### config.mk
export PLATFORM = asap7
export DESIGN_NAME = reg_writeback
export DESIGN_NICKNAME = d
export VERILOG_FILES = /design/src/rtl/reg_writeback.sv
export SDC_FILE = /design/constraint.sdc
export NUM_CORES = 1
export LEC_CHECK = 0
export BUFFER_PORTS_ARGS = -buffer_cell BUFx2_ASAP7_75t_R
export CORE_MARGIN = 0.5
export CORE_UTILIZATION = 42
export CORNER = TC
export DETAILED_ROUTE_END_ITERATION = 8
export PLACE_DENSITY = 0.7
export SYNTH_ARGS = -nofsm -noshare
export SYNTH_HDL_FRONTEND = slang
export SYNTH_SLANG_ARGS = --single-unit
export TNS_END_PERCENT = 1
### constraint.sdc
# times in ps, capacitances in fF
create_clock -name brq_clk -period 315 [get_ports brq_clk]
set_input_delay 31.5 -clock brq_clk [delete_from_list [all_inputs] [get_ports brq_clk]]
set_output_delay 31.5 -clock brq_clk [all_outputs]
set_load 2 [all_outputs]
### src/rtl/reg_writeback.sv
// Writeback arbiter: merges the single-cycle port A stream with a FIFO-buffered port B
// stream onto the register-file write port. Optional B bypass: REG_WB_BYPASS_EN.
module reg_writeback #(
   parameter int DataWidth    = 32,
   parameter int AddrRegWidth = 5,
   parameter int Depth        = 4
) (
   input  logic                       brq_clk,
   input  logic                       brq_rst_n,
   input  logic                       a_valid,
   input  logic [AddrRegWidth-1:0]    a_rd,
   input  logic [DataWidth-1:0]       a_data,
   input  logic                       b_valid,
   output logic                       b_ready,
   input  logic [AddrRegWidth-1:0]    b_rd,
   input  logic [DataWidth-1:0]       b_data,
   input  logic [AddrRegWidth-1:0]    source1,
   input  logic [AddrRegWidth-1:0]    source2,
   output logic                       pending1,
   output logic                       pending2,
   output logic                       writeEn,
   output logic [AddrRegWidth-1:0]    writeDataSel,
   output logic [DataWidth-1:0]       writeData,
   output logic [$clog2(Depth+1)-1:0] fifo_count
);

   localparam int PW = $clog2(Depth);
   localparam int CW = $clog2(Depth+1);
   localparam logic [CW-1:0] DEPTH_C = CW'(Depth);

   typedef struct packed {
      logic                    vld;
      logic [AddrRegWidth-1:0] rd;
      logic [DataWidth-1:0]    data;
   } ent_t;

   ent_t                    ent_q [Depth];
   ent_t                    ent_d [Depth];
   logic [PW-1:0]           wr_ptr_q, wr_ptr_d;
   logic [PW-1:0]           rd_ptr_q, rd_ptr_d;
   logic [CW-1:0]           count_q, count_d;
   logic                    we_q, we_d;
   logic [AddrRegWidth-1:0] sel_q, sel_d;
   logic [DataWidth-1:0]    wdata_q, wdata_d;

   logic a_wr, b_fire, b_nz, pop, push, bypass;
   logic hit1, hit2;

   assign a_wr    = a_valid && (a_rd != '0);
   // a full FIFO never grants ready, even when it pops this cycle
   assign b_ready = brq_rst_n && (count_q < DEPTH_C);
   assign b_fire  = b_valid && b_ready;
   assign b_nz    = b_fire && (b_rd != '0);
   assign pop     = !a_wr && (count_q != '0);

`ifdef REG_WB_BYPASS_EN
   assign bypass  = !a_wr && (count_q == '0) && b_nz;
`else
   assign bypass  = 1'b0;
`endif

   assign push    = b_nz && !bypass;

   always_comb begin
      ent_d    = ent_q;
      wr_ptr_d = wr_ptr_q;
      rd_ptr_d = rd_ptr_q;
      count_d  = count_q;
      if (push) begin
         ent_d[wr_ptr_q] = '{vld: 1'b1, rd: b_rd, data: b_data};
         wr_ptr_d        = wr_ptr_q + PW'(1);
      end
      if (pop) begin
         ent_d[rd_ptr_q].vld = 1'b0;
         rd_ptr_d            = rd_ptr_q + PW'(1);
      end
      case ({push, pop})
         2'b10:   count_d = count_q + CW'(1);
         2'b01:   count_d = count_q - CW'(1);
         default: count_d = count_q;
      endcase
   end

   always_comb begin
      we_d    = 1'b0;
      sel_d   = sel_q;
      wdata_d = wdata_q;
      if (a_wr) begin
         we_d    = 1'b1;
         sel_d   = a_rd;
         wdata_d = a_data;
      end else if (pop) begin
         we_d    = 1'b1;
         sel_d   = ent_q[rd_ptr_q].rd;
         wdata_d = ent_q[rd_ptr_q].data;
      end else if (bypass) begin
         we_d    = 1'b1;
         sel_d   = b_rd;
         wdata_d = b_data;
      end
   end

   always_ff @(posedge brq_clk) begin
      if (!brq_rst_n) begin
         for (int i = 0; i < Depth; i++) ent_q[i] <= '0;
         wr_ptr_q <= '0;
         rd_ptr_q <= '0;
         count_q  <= '0;
         we_q     <= 1'b0;
         sel_q    <= '0;
         wdata_q  <= '0;
      end else begin
         for (int i = 0; i < Depth; i++) ent_q[i] <= ent_d[i];
         wr_ptr_q <= wr_ptr_d;
         rd_ptr_q <= rd_ptr_d;
         count_q  <= count_d;
         we_q     <= we_d;
         sel_q    <= sel_d;
         wdata_q  <= wdata_d;
      end
   end

   // Pending covers queued entries plus the result sitting in the output stage
   always_comb begin
      hit1 = we_q && (sel_q == source1);
      hit2 = we_q && (sel_q == source2);
      for (int i = 0; i < Depth; i++) begin
         hit1 = hit1 | (ent_q[i].vld && (ent_q[i].rd == source1));
         hit2 = hit2 | (ent_q[i].vld && (ent_q[i].rd == source2));
      end
   end

   assign pending1     = brq_rst_n && (source1 != '0) && hit1;
   assign pending2     = brq_rst_n && (source2 != '0) && hit2;
   assign writeEn      = we_q;
   assign writeDataSel = sel_q;
   assign writeData    = wdata_q;
   assign fifo_count   = count_q;

endmodule

### asap7_excerpts/config.mk
# Excerpt of asap7/config.mk
# A value set with ?= is a default, which the design's own settings replace.
export DONT_USE_CELLS          = *x1p*_ASAP7* *xp*_ASAP7*
export DONT_USE_CELLS          += SDF* ICG*
export IO_PLACER_H             ?= M4
export IO_PLACER_V             ?= M5
export MIN_ROUTING_LAYER       ?= M2
export MIN_CLK_ROUTING_LAYER   ?= M4
export MAX_ROUTING_LAYER       ?= M7
### asap7_excerpts/tech.lef
# Excerpt of asap7/lef/asap7_tech_1x_201209.lef
LAYER M2
  TYPE ROUTING ;
  DIRECTION HORIZONTAL ;
  WIDTH 0.018 ;
  PITCH 0.045 0.036 ;
END M2
LAYER M3
  TYPE ROUTING ;
  DIRECTION VERTICAL ;
  PITCH 0.036 ;
  WIDTH 0.018 ;
END M3
LAYER M4
  TYPE ROUTING ;
  DIRECTION HORIZONTAL ;
  PITCH 0.048 ;
  WIDTH 0.024 ;
END M4
LAYER M5
  TYPE ROUTING ;
  DIRECTION VERTICAL ;
  PITCH 0.048 ;
  WIDTH 0.024 ;
END M5
LAYER M6
  TYPE ROUTING ;
  DIRECTION HORIZONTAL ;
  PITCH 0.064 ;
  WIDTH 0.032 ;
END M6
LAYER M7
  TYPE ROUTING ;
  DIRECTION VERTICAL ;
  PITCH 0.064 ;
  WIDTH 0.032 ;
  TYPE ROUTING ;
  DIRECTION VERTICAL ;
END M7
# Excerpt of asap7/lef/asap7sc7p5t_28_R_1x_220121a.lef
SITE asap7sc7p5t
  CLASS CORE ;
  SIZE 0.054 BY 0.270 ;
END asap7sc7p5t
### asap7_excerpts/setRC.tcl
# Excerpt of asap7/setRC.tcl
# Resistance in kohm and capacitance in fF, per um of wire. Final timing uses extracted values instead.
set_layer_rc -layer M2 -resistance 4.62311E-02 -capacitance 1.84542E-01
set_layer_rc -layer M3 -resistance 3.63251E-02 -capacitance 1.53955E-01
set_layer_rc -layer M4 -resistance 2.03083E-02 -capacitance 1.89434E-01
set_layer_rc -layer M5 -resistance 1.93005E-02 -capacitance 1.71593E-01
set_layer_rc -layer M6 -resistance 1.18619E-02 -capacitance 1.76146E-01
set_layer_rc -layer M7 -resistance 1.25311E-02 -capacitance 1.47030E-01
set_wire_rc -signal -resistance 3.23151E-02 -capacitance 1.73323E-01
set_wire_rc -clock -resistance 5.13971E-02 -capacitance 1.44549E-01
### asap7_excerpts/cells.lib
/* Excerpt of the cell library that the flow read, with its values unchanged. Cells: for some kinds
   of gate, the type with the most instances after synthesis of the first run. Some cells of the
   worst setup path after synthesis of the first run are included. Some of that path's arcs have
   their delay table, with only the index points near the path's slews and loads. Where several
   tables fit an arc's edges, the slowest sets its delay; tables that set no delay on this path are
   left out. Further tables are examples, with their first few index points only. All files have the
   units and conditions of the first. Everything else is left out. */
/* asap7/lib/NLDM/asap7sc7p5t_INVBUF_RVT_TT_nldm_220122.lib.gz */
library (asap7sc7p5t_INVBUF_RVT_TT_nldm_211120) {
  delay_model : table_lookup;
  capacitive_load_unit (1,ff);
  leakage_power_unit : "1pW";
  time_unit : "1ps";
  voltage_unit : "1V";
  input_threshold_pct_fall : 50;
  input_threshold_pct_rise : 50;
  nom_temperature : 25;
  nom_voltage : 0.7;
  output_threshold_pct_fall : 50;
  output_threshold_pct_rise : 50;
  slew_lower_threshold_pct_fall : 10;
  slew_lower_threshold_pct_rise : 10;
  slew_upper_threshold_pct_fall : 90;
  slew_upper_threshold_pct_rise : 90;
  operating_conditions (PVT_0P7V_25C) {
    process : 1;
    temperature : 25;
    voltage : 0.7;
  }
  lu_table_template (delay_template_7x7_x1) {
    variable_1 : input_net_transition;
    variable_2 : total_output_net_capacitance;
  }
  cell (BUFx12f_ASAP7_75t_R) {
    area : 0.26244;
    pin (Y) {
      direction : output;
      function : "A";
      max_capacitance : 368.64;
      timing () {
        related_pin : "A";
        timing_sense : positive_unate;
        timing_type : combinational;
        cell_fall (delay_template_7x7_x1) {
          index_1 ("5, 10, 20");
          index_2 ("5.76, 11.52");
          values ( \
            "16.2531, 18.6136", \
            "18.1214, 20.4883", \
            "21.6225, 23.9807" \
          );
        }
      }
    }
    pin (A) {
      direction : input;
      capacitance : 2.34288;
    }
  }
}
/* asap7/lib/NLDM/asap7sc7p5t_OA_RVT_TT_nldm_211120.lib.gz */
library (asap7sc7p5t_OA_RVT_TT_nldm_211120) {
  lu_table_template (delay_template_7x7_x1) {
    variable_1 : input_net_transition;
    variable_2 : total_output_net_capacitance;
  }
  cell (OA211x2_ASAP7_75t_R) {
    area : 0.11664;
    leakage_power () {
      value : 158.446;
    }
    pin (Y) {
      direction : output;
      function : "(A1 * B * C) + (A2 * B * C)";
      max_capacitance : 92.16;
      timing () {
        related_pin : "B";
        timing_sense : positive_unate;
        timing_type : combinational;
        when : "(A1 * !A2 * C)";
        cell_rise (delay_template_7x7_x1) {
          index_1 ("5, 10, 20");
          index_2 ("1.44, 2.88");
          values ( \
            "26.8818, 31.0281", \
            "28.1596, 32.3016", \
            "30.5514, 34.6914" \
          );
        }
      }
    }
    pin (A1) {
      direction : input;
      capacitance : 0.488092;
    }
    pin (A2) {
      direction : input;
      capacitance : 0.516908;
    }
    pin (B) {
      direction : input;
      capacitance : 0.393812;
    }
    pin (C) {
      direction : input;
      capacitance : 0.404454;
    }
  }
}
/* asap7/lib/NLDM/asap7sc7p5t_SEQ_RVT_TT_nldm_220123.lib */
library (asap7sc7p5t_SEQ_RVT_TT_nldm_220123) {
  power_lut_template (passive_power_template_7x1) {
    variable_1 : input_transition_time;
  }
  cell (DFFHQNx1_ASAP7_75t_R) {
    area : 0.2916;
    leakage_power () {
      value : 229.737;
    }
    pin (QN) {
      direction : output;
      function : "IQN";
      max_capacitance : 46.08;
    }
    pin (CLK) {
      direction : input;
      capacitance : 0.474736;
      internal_power () {
        when : "(!D * !QN)";
        fall_power (passive_power_template_7x1) {
          index_1 ("5, 10");
          values ( \
            "0.573837, 0.570405" \
          );
        }
      }
    }
    pin (D) {
      direction : input;
      capacitance : 0.558822;
    }
    ff (IQN,IQNN) {
      clocked_on : "CLK";
      next_state : "!D";
    }
  }
}
/* asap7/lib/NLDM/asap7sc7p5t_SIMPLE_RVT_TT_nldm_211120.lib.gz */
library (asap7sc7p5t_SIMPLE_RVT_TT_nldm_211120) {
  lu_table_template (delay_template_7x7_x1) {
    variable_1 : input_net_transition;
    variable_2 : total_output_net_capacitance;
  }
  cell (AND3x1_ASAP7_75t_R) {
    area : 0.08748;
    pin (Y) {
      direction : output;
      function : "(A * B * C)";
      max_capacitance : 46.08;
      timing () {
        related_pin : "A";
        timing_sense : positive_unate;
        timing_type : combinational;
        cell_rise (delay_template_7x7_x1) {
          index_1 ("20, 40, 80, 160");
          index_2 ("1.44, 2.88, 5.76");
          values ( \
            "29.7847, 36.242, 48.0587", \
            "34.7693, 41.3084, 53.1461", \
            "41.366, 47.9587, 60.032", \
            "50.8046, 57.4809, 69.4922" \
          );
        }
      }
    }
    pin (A) {
      direction : input;
      capacitance : 0.589755;
    }
    pin (B) {
      direction : input;
      capacitance : 0.553015;
    }
    pin (C) {
      direction : input;
      capacitance : 0.55229;
    }
  }
  cell (NAND2x1_ASAP7_75t_R) {
    area : 0.08748;
    leakage_power () {
      value : 91.2355;
    }
    pin (Y) {
      direction : output;
      function : "(!A) + (!B)";
      max_capacitance : 46.08;
      timing () {
        related_pin : "B";
        timing_sense : negative_unate;
        timing_type : combinational;
        cell_rise (delay_template_7x7_x1) {
          index_1 ("10, 20, 40");
          index_2 ("0.72, 1.44, 2.88");
          values ( \
            "10.162, 13.1686, 19.0423", \
            "13.3084, 16.7799, 22.6515", \
            "17.7759, 22.5123, 29.8862" \
          );
        }
      }
    }
    pin (A) {
      direction : input;
      capacitance : 0.990183;
    }
    pin (B) {
      direction : input;
      capacitance : 0.990331;
    }
  }
}
==> The excerpt's cells in the synthesized netlist of the first run <==
{ "synth_cell_usage": {"columns": ["cell_type", "n", "area_um2"], "rows": [
  ["OA211x2", 252, 29.393],
  ["DFFHQNx1", 197, 57.445],
  ["NAND2x1", 159, 13.909],
  ["AND3x1", 39, 3.412],
  ["BUFx12f", 4, 1.050],
  ["types not in the excerpt (27)", 501, 42.486],
  ["all cells", 1152, 147.695]
]} }

==> Worst setup path after synthesis of the first run, arc by arc <==
OpenSTA, ideal clock, no wires.
{ "synth_launch": {"path_type": "register -> register", "launch_clock_arrival_ps": 0.0} }
{ "synth_path_arcs": {"columns": ["cell_type", "pins", "edges", "input_slew_ps", "fanout", "load_fF", "cell_delay_ps"], "rows": [
  ["DFFHQNx1", "CLK -> QN", "rise -> rise", 0.0, 5, 3.25, 59.6],
  ["AND3x1", "A -> Y", "rise -> rise", 40.2, 5, 4.53, 48.1],
  ["NAND2x2", "B -> Y", "rise -> fall", 45.1, 3, 1.70, 14.2],
  ["OR3x2", "C -> Y", "fall -> fall", 16.6, 3, 2.37, 40.2],
  ["BUFx6f", "A -> Y", "fall -> fall", 17.8, 10, 11.52, 26.5],
  ["BUFx12f", "A -> Y", "fall -> fall", 17.8, 10, 9.90, 22.6],
  ["NAND2x1", "B -> Y", "fall -> rise", 11.3, 1, 0.39, 9.2],
  ["OA211x2", "B -> Y", "rise -> rise", 19.6, 1, 0.56, 27.9]
]} }
{ "synth_path_end": {"t_arrival_ps": 248.3, "required_time_ps": 294.9, "setup_slack_ps": 46.6} }

==> flow_metrics.tcl, run 1 <==
set metrics [dict create \
    status "finished with violations" \
    violations "setup timing" \
    yosys_warnings 1 \
    fp.dieH_microns 19.75 \
    seqCellArea_sq_um 57.49 \
    yosys.area.top_type "DFFHQNx1" \
    synth_nets 1240 \
    whs_ps 3.338 \
    preCtsSetupSlack_ps 10.80 \
    fill_cells 1764 \
    initial_core_util_pct 42.43 \
    clock_skew_ps 7.812 \
    fin_crit_sh_pct 116.2 \
    startpoint "ent_q[32]" \
    syn_area_sq_um 147.7 \
    slew_headroom_pct 50.11 \
    grt_pass1_wl_microns 5221 \
    drive_gt1_share_pct 52.88 \
    critPathMaxFanout 4 \
    rsz0062_at_grt "yes" \
    gp_congestion 0.5593 \
    drt-initial-drc-count 235 \
    syn-instance-count 1152 \
    portBuffers 131 \
    place_hpwl_microns 2121 \
    insertion_delay_ps 89 \
    hp-class "in -> reg" \
    ys_seq_area_share_pct 38.89 \
    r2r-end "writeData[25]" \
    synth_ff_type "DFFHQNx1" \
    cts_root_buffer "BUFx4" \
    cp-start-kind "flop" \
    synth_most_common_cell "OA211x2" \
    setup_viol 2 \
    cts_buffers 17 \
    via_per_inst 7.584 \
    fmax_mhz 2731 \
    design_area_sq_um 174.0 \
    drc 0 \
    cp-endpoint "pending1" \
    multi_input_area_sq_um 75.38 \
    final.setup.worst_slack_ps -51.16 \
    rows 69 \
    min_period_ps 366.2 \
    placed_area_sq_um 156.1 \
    cap_violations 0 \
    gr-total-overflow 0 \
    routed_wl_microns 3417 \
    grt_max_degree 200 \
    yosys.area.top_type_share_pct 38.89 \
    total_power_w 0.002370 \
    synthToLayoutAreaGrowth_pct 17.79 \
    reg2reg_slack_ps 8 \
    tightest_slew_ps 159.6 \
    drt-wirelength-per-cell_microns 2.239 \
    power_density_nw_per_um2 13630 \
    final_core_util_pct 49.98 \
    r2r_cells 5 \
    grt_pass1_vias 10150 \
    num_io_pins 132 \
    htreeDepth 4 \
    cts_tree "built" \
    core_sq_um 348.1 \
    finalNetCount 1463 \
    async_flop_share_pct 0 \
    dr.pass1.iters 3 \
    synth-seq-cells 197 \
    postSynthAreaPerCell_sq_um 0.1282 \
    path_class "reg -> out" \
    leakagePower_nw 167.5 \
    synth_commonest_cells "OA211x2 (252), DFFHQNx1 (197), NAND2x1 (159)" \
    cts.sink_count 197 \
    cp-end-kind "output pin" \
    peakVddDrop_uv 5802 \
    ant_nets 0 \
    dieWidth_microns 19.75 \
    clkTransAtPathRegs_ps 20 \
    die_area_sq_um 390.1 \
    clockBufferDepth 2 \
    maxSlewViolCount 0 \
    dr_total_vias 11570 \
    grtUsageTotal_pct 10.49 \
    crit_arrival_ps 335 \
    netlist-cell-type-count 32 \
    r2r-start "rd_ptr_q[0]" \
    crit_required_ps 284 \
    num_antenna_cells 0 \
    hold_viol 0 \
    synth.area.top_cells "DFFHQNx1 (39%), OA211x2 (20%), NAND2x1 (9.4%)" \
]
what timing repair did:
| item | CTS | global route |
|---|---|---|
| endpoints found under the hold margin | 155 | 1 |
| resized for setup | 2 | 1 |
| setup buffers | 7 | 0 |
| hold buffers | 140 | 1 |
| endpoints found under the setup margin | 2 | 16 |
| pin swaps | 6 | 1 |
logic make-up after synthesis:
family	after synthesis	synth area share [%]
buffers and inverters	234	10.07
flip-flops	197	38.89
AND/OR/NAND/NOR	325	19.61
AO/OA/AOI/OAI	359	27.41
XOR/XNOR	37	4.018
metrics by stage:
stage / TNS (ps) / cells
2_1_floorplan: 0 / 1152
3_3_place_gp: 0 / 1345
3_5_place_dp: 0 / 1345
4_1_cts: -103.9 / 1524
5_1_grt: -120.8 / 1526
6_report: -101.6 / 1526
worst min path at each step:
stage | start | endpoint | slack, ps | cells past startpoint
2_1_floorplan | b_data[0] | ent_q[0] | 51 | 1
3_3_place_gp | ent_q[37] | ent_q[37] | 71 | 2
3_5_place_dp | ent_q[37] | ent_q[37] | 71 | 2
4_1_cts | a_data[17] | writeData[17] | 0.7 | 4
5_1_grt | a_data[13] | writeData[13] | 0.2 | 4
6_report | a_data[13] | writeData[13] | 3 | 4
layout by cell type, fill, tap and decap left out, drive strengths merged:
cell,netlist,routed
OA211,252,252
OA21,39,39
OR4,10,10
OR2,32,32
XNOR2,37,37
AND2,15,15
AND3,40,40
NOR2,10,10
AOI21,1,1
AOI211,1,1
INV,124,128
AO21,48,48
AO22,4,4
OR5,5,5
DFFHQN,197,197
OR3,50,50
AOI221,1,1
BUF,110,341
OA222,2,2
OAI22,5,5
AO222,2,2
NAND2,161,161
AND5,2,2
AO32,4,4
CKINVDC,0,1
sequential cells by signal, summed over array words and instances, names as in the netlist:
| signal | cells |
|---|---|
| rd_ptr_q | 2 |
| writeEn | 1 |
| writeData | 32 |
| wr_ptr_q | 2 |
| fifo_count | 3 |
| ent_q | 152 |
| writeDataSel | 5 |
worst max-delay path, stage by stage, from the launching register on:
cell and delay, ps:
DFFHQNx1 71, XNOR2x2 42, OR4x1 32, OR3x1 30, OA211x2 37, AOI21x1 13, BUFx3 20
routing by layer:
layer | vias to the layer above | track usage, % | wire, microns
M7 | - | 0 | 0
M3 | 717 | 20.70 | 1644
M1 | 4453 | - | -
M4 | 89 | 2.482 | 336
M6 | 0 | 0 | 0
M2 | 6314 | 26.10 | 1372
M5 | 0 | 1.848 | 64
report_power, final:
group | total (W) | leakage, nW | internal (W) | switching, W
Clock | 0.000679 | 9.33 | 0.000392 | 0.000287
Combinational | 0.000817 | 114 | 0.000425 | 0.000393
Sequential | 0.000874 | 43.8 | 0.000836 | 0.0000383
cell type report:
cell class                      count  share of cell area, %
Clock inverter                      5                 0.4190
Timing Repair Buffer              314                  14.44
Inverter                          124                  3.134
Sequential cell                   197                  33.05
Tap cell                          138                  2.313
Clock buffer                       27                  3.319
Multi-Input combinational cell    721                  43.33
Note: power is estimated with default switching activity, not from simulation.
==> run 2, diff against run 1 <==
REMOVE_ABC_BUFFERS = 1   (was unset)
==> flow_metrics.tcl, run 2 (same netlist as run 1, synthesis figures left out) <==
set metrics [dict create \
    violations "slew limit, setup timing" \
    final.setup.worst_slack_ps -47.40 \
    route.m3.wl_microns 1659 \
    clock_skew_ps 5.751 \
    fin_crit_sh_pct 115.0 \
    cp-start-kind "flop" \
    cts_tree "built" \
    cts_buffers 17 \
    via_per_inst 7.601 \
    wl_m4_microns 302 \
    crit_arrival_ps 331 \
    dr.pass1.iters 6 \
    cts_root_buffer "BUFx4" \
    num_io_pins 132 \
    clockBufferDepth 2 \
    fp.dieH_microns 19.75 \
    rows 69 \
    tightest_slew_ps 408.8 \
    hold_viol 0 \
    drc 0 \
    grt_max_degree 200 \
    hp-class "in -> reg" \
    critPathMaxFanout 4 \
    num_antenna_cells 0 \
    final_core_util_pct 49.77 \
    fmax_mhz 2759 \
    synthToLayoutAreaGrowth_pct 17.30 \
    gp_congestion 0.5492 \
    cts.sink_count 197 \
    final_cell_mix "BUFx2 (275), OA211x2 (252), DFFHQNx1 (192), NAND2x1 (159), INVx1 (123)" \
    peakVddDrop_uv 4478 \
    cap_violations 0 \
    routed_wl_microns 3372 \
    regMostFlops "ent_q" \
    crit_required_ps 284 \
    gr-total-overflow 0 \
    maxSlewViolCount 104 \
    min_period_ps 362.4 \
    drt-wirelength-per-cell_microns 2.204 \
    design_area_sq_um 173.2 \
    grt_pass1_vias 10490 \
    place_hpwl_microns 2071 \
    setup_viol 2 \
    cp-end-kind "output pin" \
    portBuffers 131 \
    path_class "reg -> out" \
    drive_gt1_share_pct 53.23 \
    power_density_nw_per_um2 13470 \
    core_sq_um 348.1 \
    cp_slowest_cell "DFFHQNx1" \
    largest_reg_flops 152 \
    clkTransAtPathRegs_ps 18 \
    whs_ps 6.513 \
    path_cells "XNOR2x2 > OR4x1 > OR3x1 > OA211x2 > AOI21x1 > BUFx3" \
    finalNetCount 1468 \
    final_common_cell "BUFx2" \
    leakagePower_nw 166.2 \
    total_power_w 0.002334 \
    slew_headroom_pct -27.74 \
    dr_total_vias 11630 \
    grtUsageTotal_pct 10.58 \
    status "finished with violations" \
    grt_pass1_wl_microns 5290 \
    slowest_delay_ps 69 \
    wl_m2_microns 1348 \
    dieWidth_microns 19.75 \
    drt-initial-drc-count 345 \
    htreeDepth 4 \
    die_area_sq_um 390.1 \
    placed_area_sq_um 155.8 \
    rsz0062_at_grt "yes" \
    initial_core_util_pct 42.43 \
    insertion_delay_ps 87 \
    ant_nets 0 \
]
run 2: changes by cell type in the layout (fill, tap and decap cells not counted), sizes merged:
| cell | delta |
|---|---|
| INV | +2 |
| BUF | +3 |
| CKINVDC | -1 |
run 2: layout make-up:
cell class                 instances  area (sq um)
timing repair buffer             319         24.98
sequential                       197         57.53
clock inverter                     6        0.5832
multi-input combinational        721         75.38
fill                            1791         174.8
clock buffer                      25         5.307
inverter                         124         5.438
tap                              138         4.024
run 2: what timing repair did:
item / 4_1_cts / 5_1_grt
setup endpoints to repair: 2 / 2
resized for setup: 5 / 1
pin swaps: 8 / 0
setup buffers: 6 / 3
hold buffers: 145 / 1
hold endpoints to repair: 155 / 1
run 2: final timing paths:
path | slack [ps] | cells after the start | to | start
setup / recovery | -47 | 6 | pending1 | ent_q[32]
setup reg to reg | 14 | 5 | writeData[5] | rd_ptr_q[0]
hold reg to reg | 72 | 2 | ent_q[75] | ent_q[75]
hold / removal | 7 | 4 | writeDataSel[0] | a_rd[0]
run 2: worst max-delay path, delay by kind of cell (launching register included):
family	cells	cell delay, ps
flip-flops	1	69
AO/OA/AOI/OAI	2	51
XOR/XNOR	1	42
buffers and inverters	1	21
AND/OR/NAND/NOR	2	62
run 2: routing by layer:
metal	up-vias	track usage [%]	share of wire, %
M6	0	0	0
M3	702	21.61	49
M2	6372	25.62	40
M7	-	0	0
M1	4462	-	-
M4	93	2.101	9.0
M5	0	2.067	1.8
run 2: per-stage QoR:
step                cells  setup TNS (ps)  worst slack, ps
global placement     1344               0            23.67
CTS                  1526          -97.68           -51.18
floorplan            1042          -25502           -399.1
detailed placement   1344               0            18.53
global route         1530          -113.5           -58.56
finish               1530          -90.57           -47.40
run 2: where the power goes:
part	internal (W)	switching (W)	total, W
clock	0.000361	0.000279	0.000640
sequential	0.000837	0.0000358	0.000873
combinational	0.000429	0.000393	0.000821
total	0.00163	0.000708	0.00233
==> run 3, diff against run 2 <==
CTS_BUF_LIST = BUFx16f_ASAP7_75t_R   (was unset)
==> flow_metrics.tcl, run 3 (same netlist as run 1, synthesis figures left out) <==
set metrics [dict create \
    status "finished with violations" \
    violations "slew limit, setup timing" \
    grtUsageTotal_pct 10.25 \
    cts_root_buffer "BUFx16f" \
    drive_gt1_share_pct 47.71 \
    cts.sink_count 197 \
    cp-start-kind "flop" \
    gp_congestion 0.5492 \
    cts_tree "built" \
    path_cells "XNOR2x2 > OR4x1 > OR3x1 > OA211x2 > AOI21x1 > BUFx3" \
    rsz0062_at_grt "yes" \
    hp-class "in -> reg" \
    whs_ps 6.497 \
    placed_area_sq_um 155.8 \
    slowest_delay_ps 68 \
    hold_end "ent_q[129]" \
    p_int_w 0.001697 \
    die_area_sq_um 390.1 \
    final_cell_mix "OA211x2 (252), DFFHQNx1 (192), NAND2x1 (159), BUFx2 (128), INVx1 (124)" \
    final.setup.worst_slack_ps -20.25 \
    drt-wirelength-per-cell_microns 2.378 \
    design_area_sq_um 164.1 \
    path_class "reg -> out" \
    dr_total_vias 10970 \
    hold_depth 2 \
    core_sq_um 348.1 \
    portBuffers 131 \
    r2r-start "rd_ptr_q[0]" \
    slew_headroom_pct -45.75 \
    gr-total-overflow 0 \
    final_core_util_pct 47.14 \
    finalNetCount 1323 \
    crit_required_ps 284 \
    regMostFlops "ent_q" \
    preCtsSetupSlack_ps 18.53 \
    via_per_inst 7.921 \
    p_sw_share_pct 30.04 \
    fp.dieH_microns 19.75 \
    clockBufferDepth 2 \
    maxSlewViolCount 137 \
    routed_wl_microns 3293 \
    leakagePower_nw 159.0 \
    fmax_mhz 2983 \
    r2r-end "writeData[6]" \
    num_antenna_cells 0 \
    pwr-share-comb_pct 32.5 \
    critPathMaxFanout 4 \
    fill_cells 1724 \
    grt_pass1_wl_microns 5093 \
    drt-initial-drc-count 265 \
    cp-end-kind "output pin" \
    peakVddDrop_uv 7971 \
    min-delay-start "b_data[15]" \
    insertion_delay_ps 61 \
    htreeDepth 4 \
    cap_violations 0 \
    path_buf_inv 1 \
    hold_viol 0 \
    multi_input_area_sq_um 75.38 \
    num_io_pins 132 \
    place_hpwl_microns 2071 \
    ant_nets 0 \
    seqCellArea_sq_um 57.53 \
    clock_skew_ps 5.558 \
    min_period_ps 335.3 \
    crit_arrival_ps 304 \
    grt_pass1_vias 9917 \
    synthToLayoutAreaGrowth_pct 11.09 \
    fin_crit_sh_pct 106.4 \
    r2r_cells 5 \
    cts_buffers 17 \
    cp_slowest_cell "DFFHQNx1" \
    reg2reg_slack_ps 13 \
    rows 69 \
    setup_viol 38 \
    dr.pass1.iters 4 \
    cpLargestDelayFamily "flip-flops" \
    drc 0 \
    tightest_slew_ps 466.4 \
    initial_core_util_pct 42.43 \
    power_density_nw_per_um2 14780 \
    final_common_cell "OA211x2" \
    grt_max_degree 200 \
    seqPwrFrac_pct 36.2 \
    largest_reg_flops 152 \
    clkTransAtPathRegs_ps 15 \
    switching_power_w 0.0007284 \
    power.share.clock_pct 31.2 \
    dieWidth_microns 19.75 \
]
run 3: cell types whose count changed in the layout (fill, tap and decap cells not counted), sizes merged:
cell and delta:
BUF -150, INV +5
run 3: worst max path at each step:
stage	from	to	slack, ps	depth (start not counted)
final	ent_q[32]	pending1	-20	6
after global routing	ent_q[36]	pending1	-28	6
after CTS	ent_q[32]	pending1	-23	6
after detailed placement	b_rd[2]	ent_q[79]	19	6
after global placement	b_rd[2]	ent_q[84]	24	6
after floorplan	rd_ptr_q[0]	writeData[24]	-399	5
run 3: area by class of cell:
cell class,instances,area share [%]
Timing Repair Buffer,174,8.789
Clock buffer,20,3.910
Multi-Input combinational cell,721,45.94
Clock inverter,11,0.5243
Inverter,124,3.315
Sequential cell,197,35.07
Tap cell,138,2.453
run 3: layer usage:
layer | share of wire (%) | routed length, microns | global-route usage (%)
M3 | 48 | 1594 | 20.44
M4 | 9.4 | 310 | 2.302
M7 | 0 | 0 | 0
M6 | 0 | 0 | 0
M5 | 2.4 | 80 | 2.308
M2 | 40 | 1308 | 24.89
run 3: through the flow:
stage	total power [W]	TNS, ps	cells
after floorplan	0.001555	-25502	1042
after global placement	0.001681	0	1344
after detailed placement	0.001682	0	1344
after CTS	0.002430	-40.58	1384
after global routing	0.002493	-55.27	1385
final	0.002425	-253.0	1385
run 3: power by group through the flow:
stage	sequential (W)	combinational (W)	clock, W
final	0.000879	0.000789	0.000757
after global routing	0.000881	0.000828	0.000785
after CTS	0.000879	0.000790	0.000761
after detailed placement	0.000900	0.000782	0
after global placement	0.000901	0.000780	0
after floorplan	0.000948	0.000608	0
run 3: what timing repair did:
action	CTS	global route
setup buffers	9	1
resized for setup	5	1
pin swaps	9	1
endpoints found under the setup margin	2	2
cloned	0	0
hold buffers	0	0
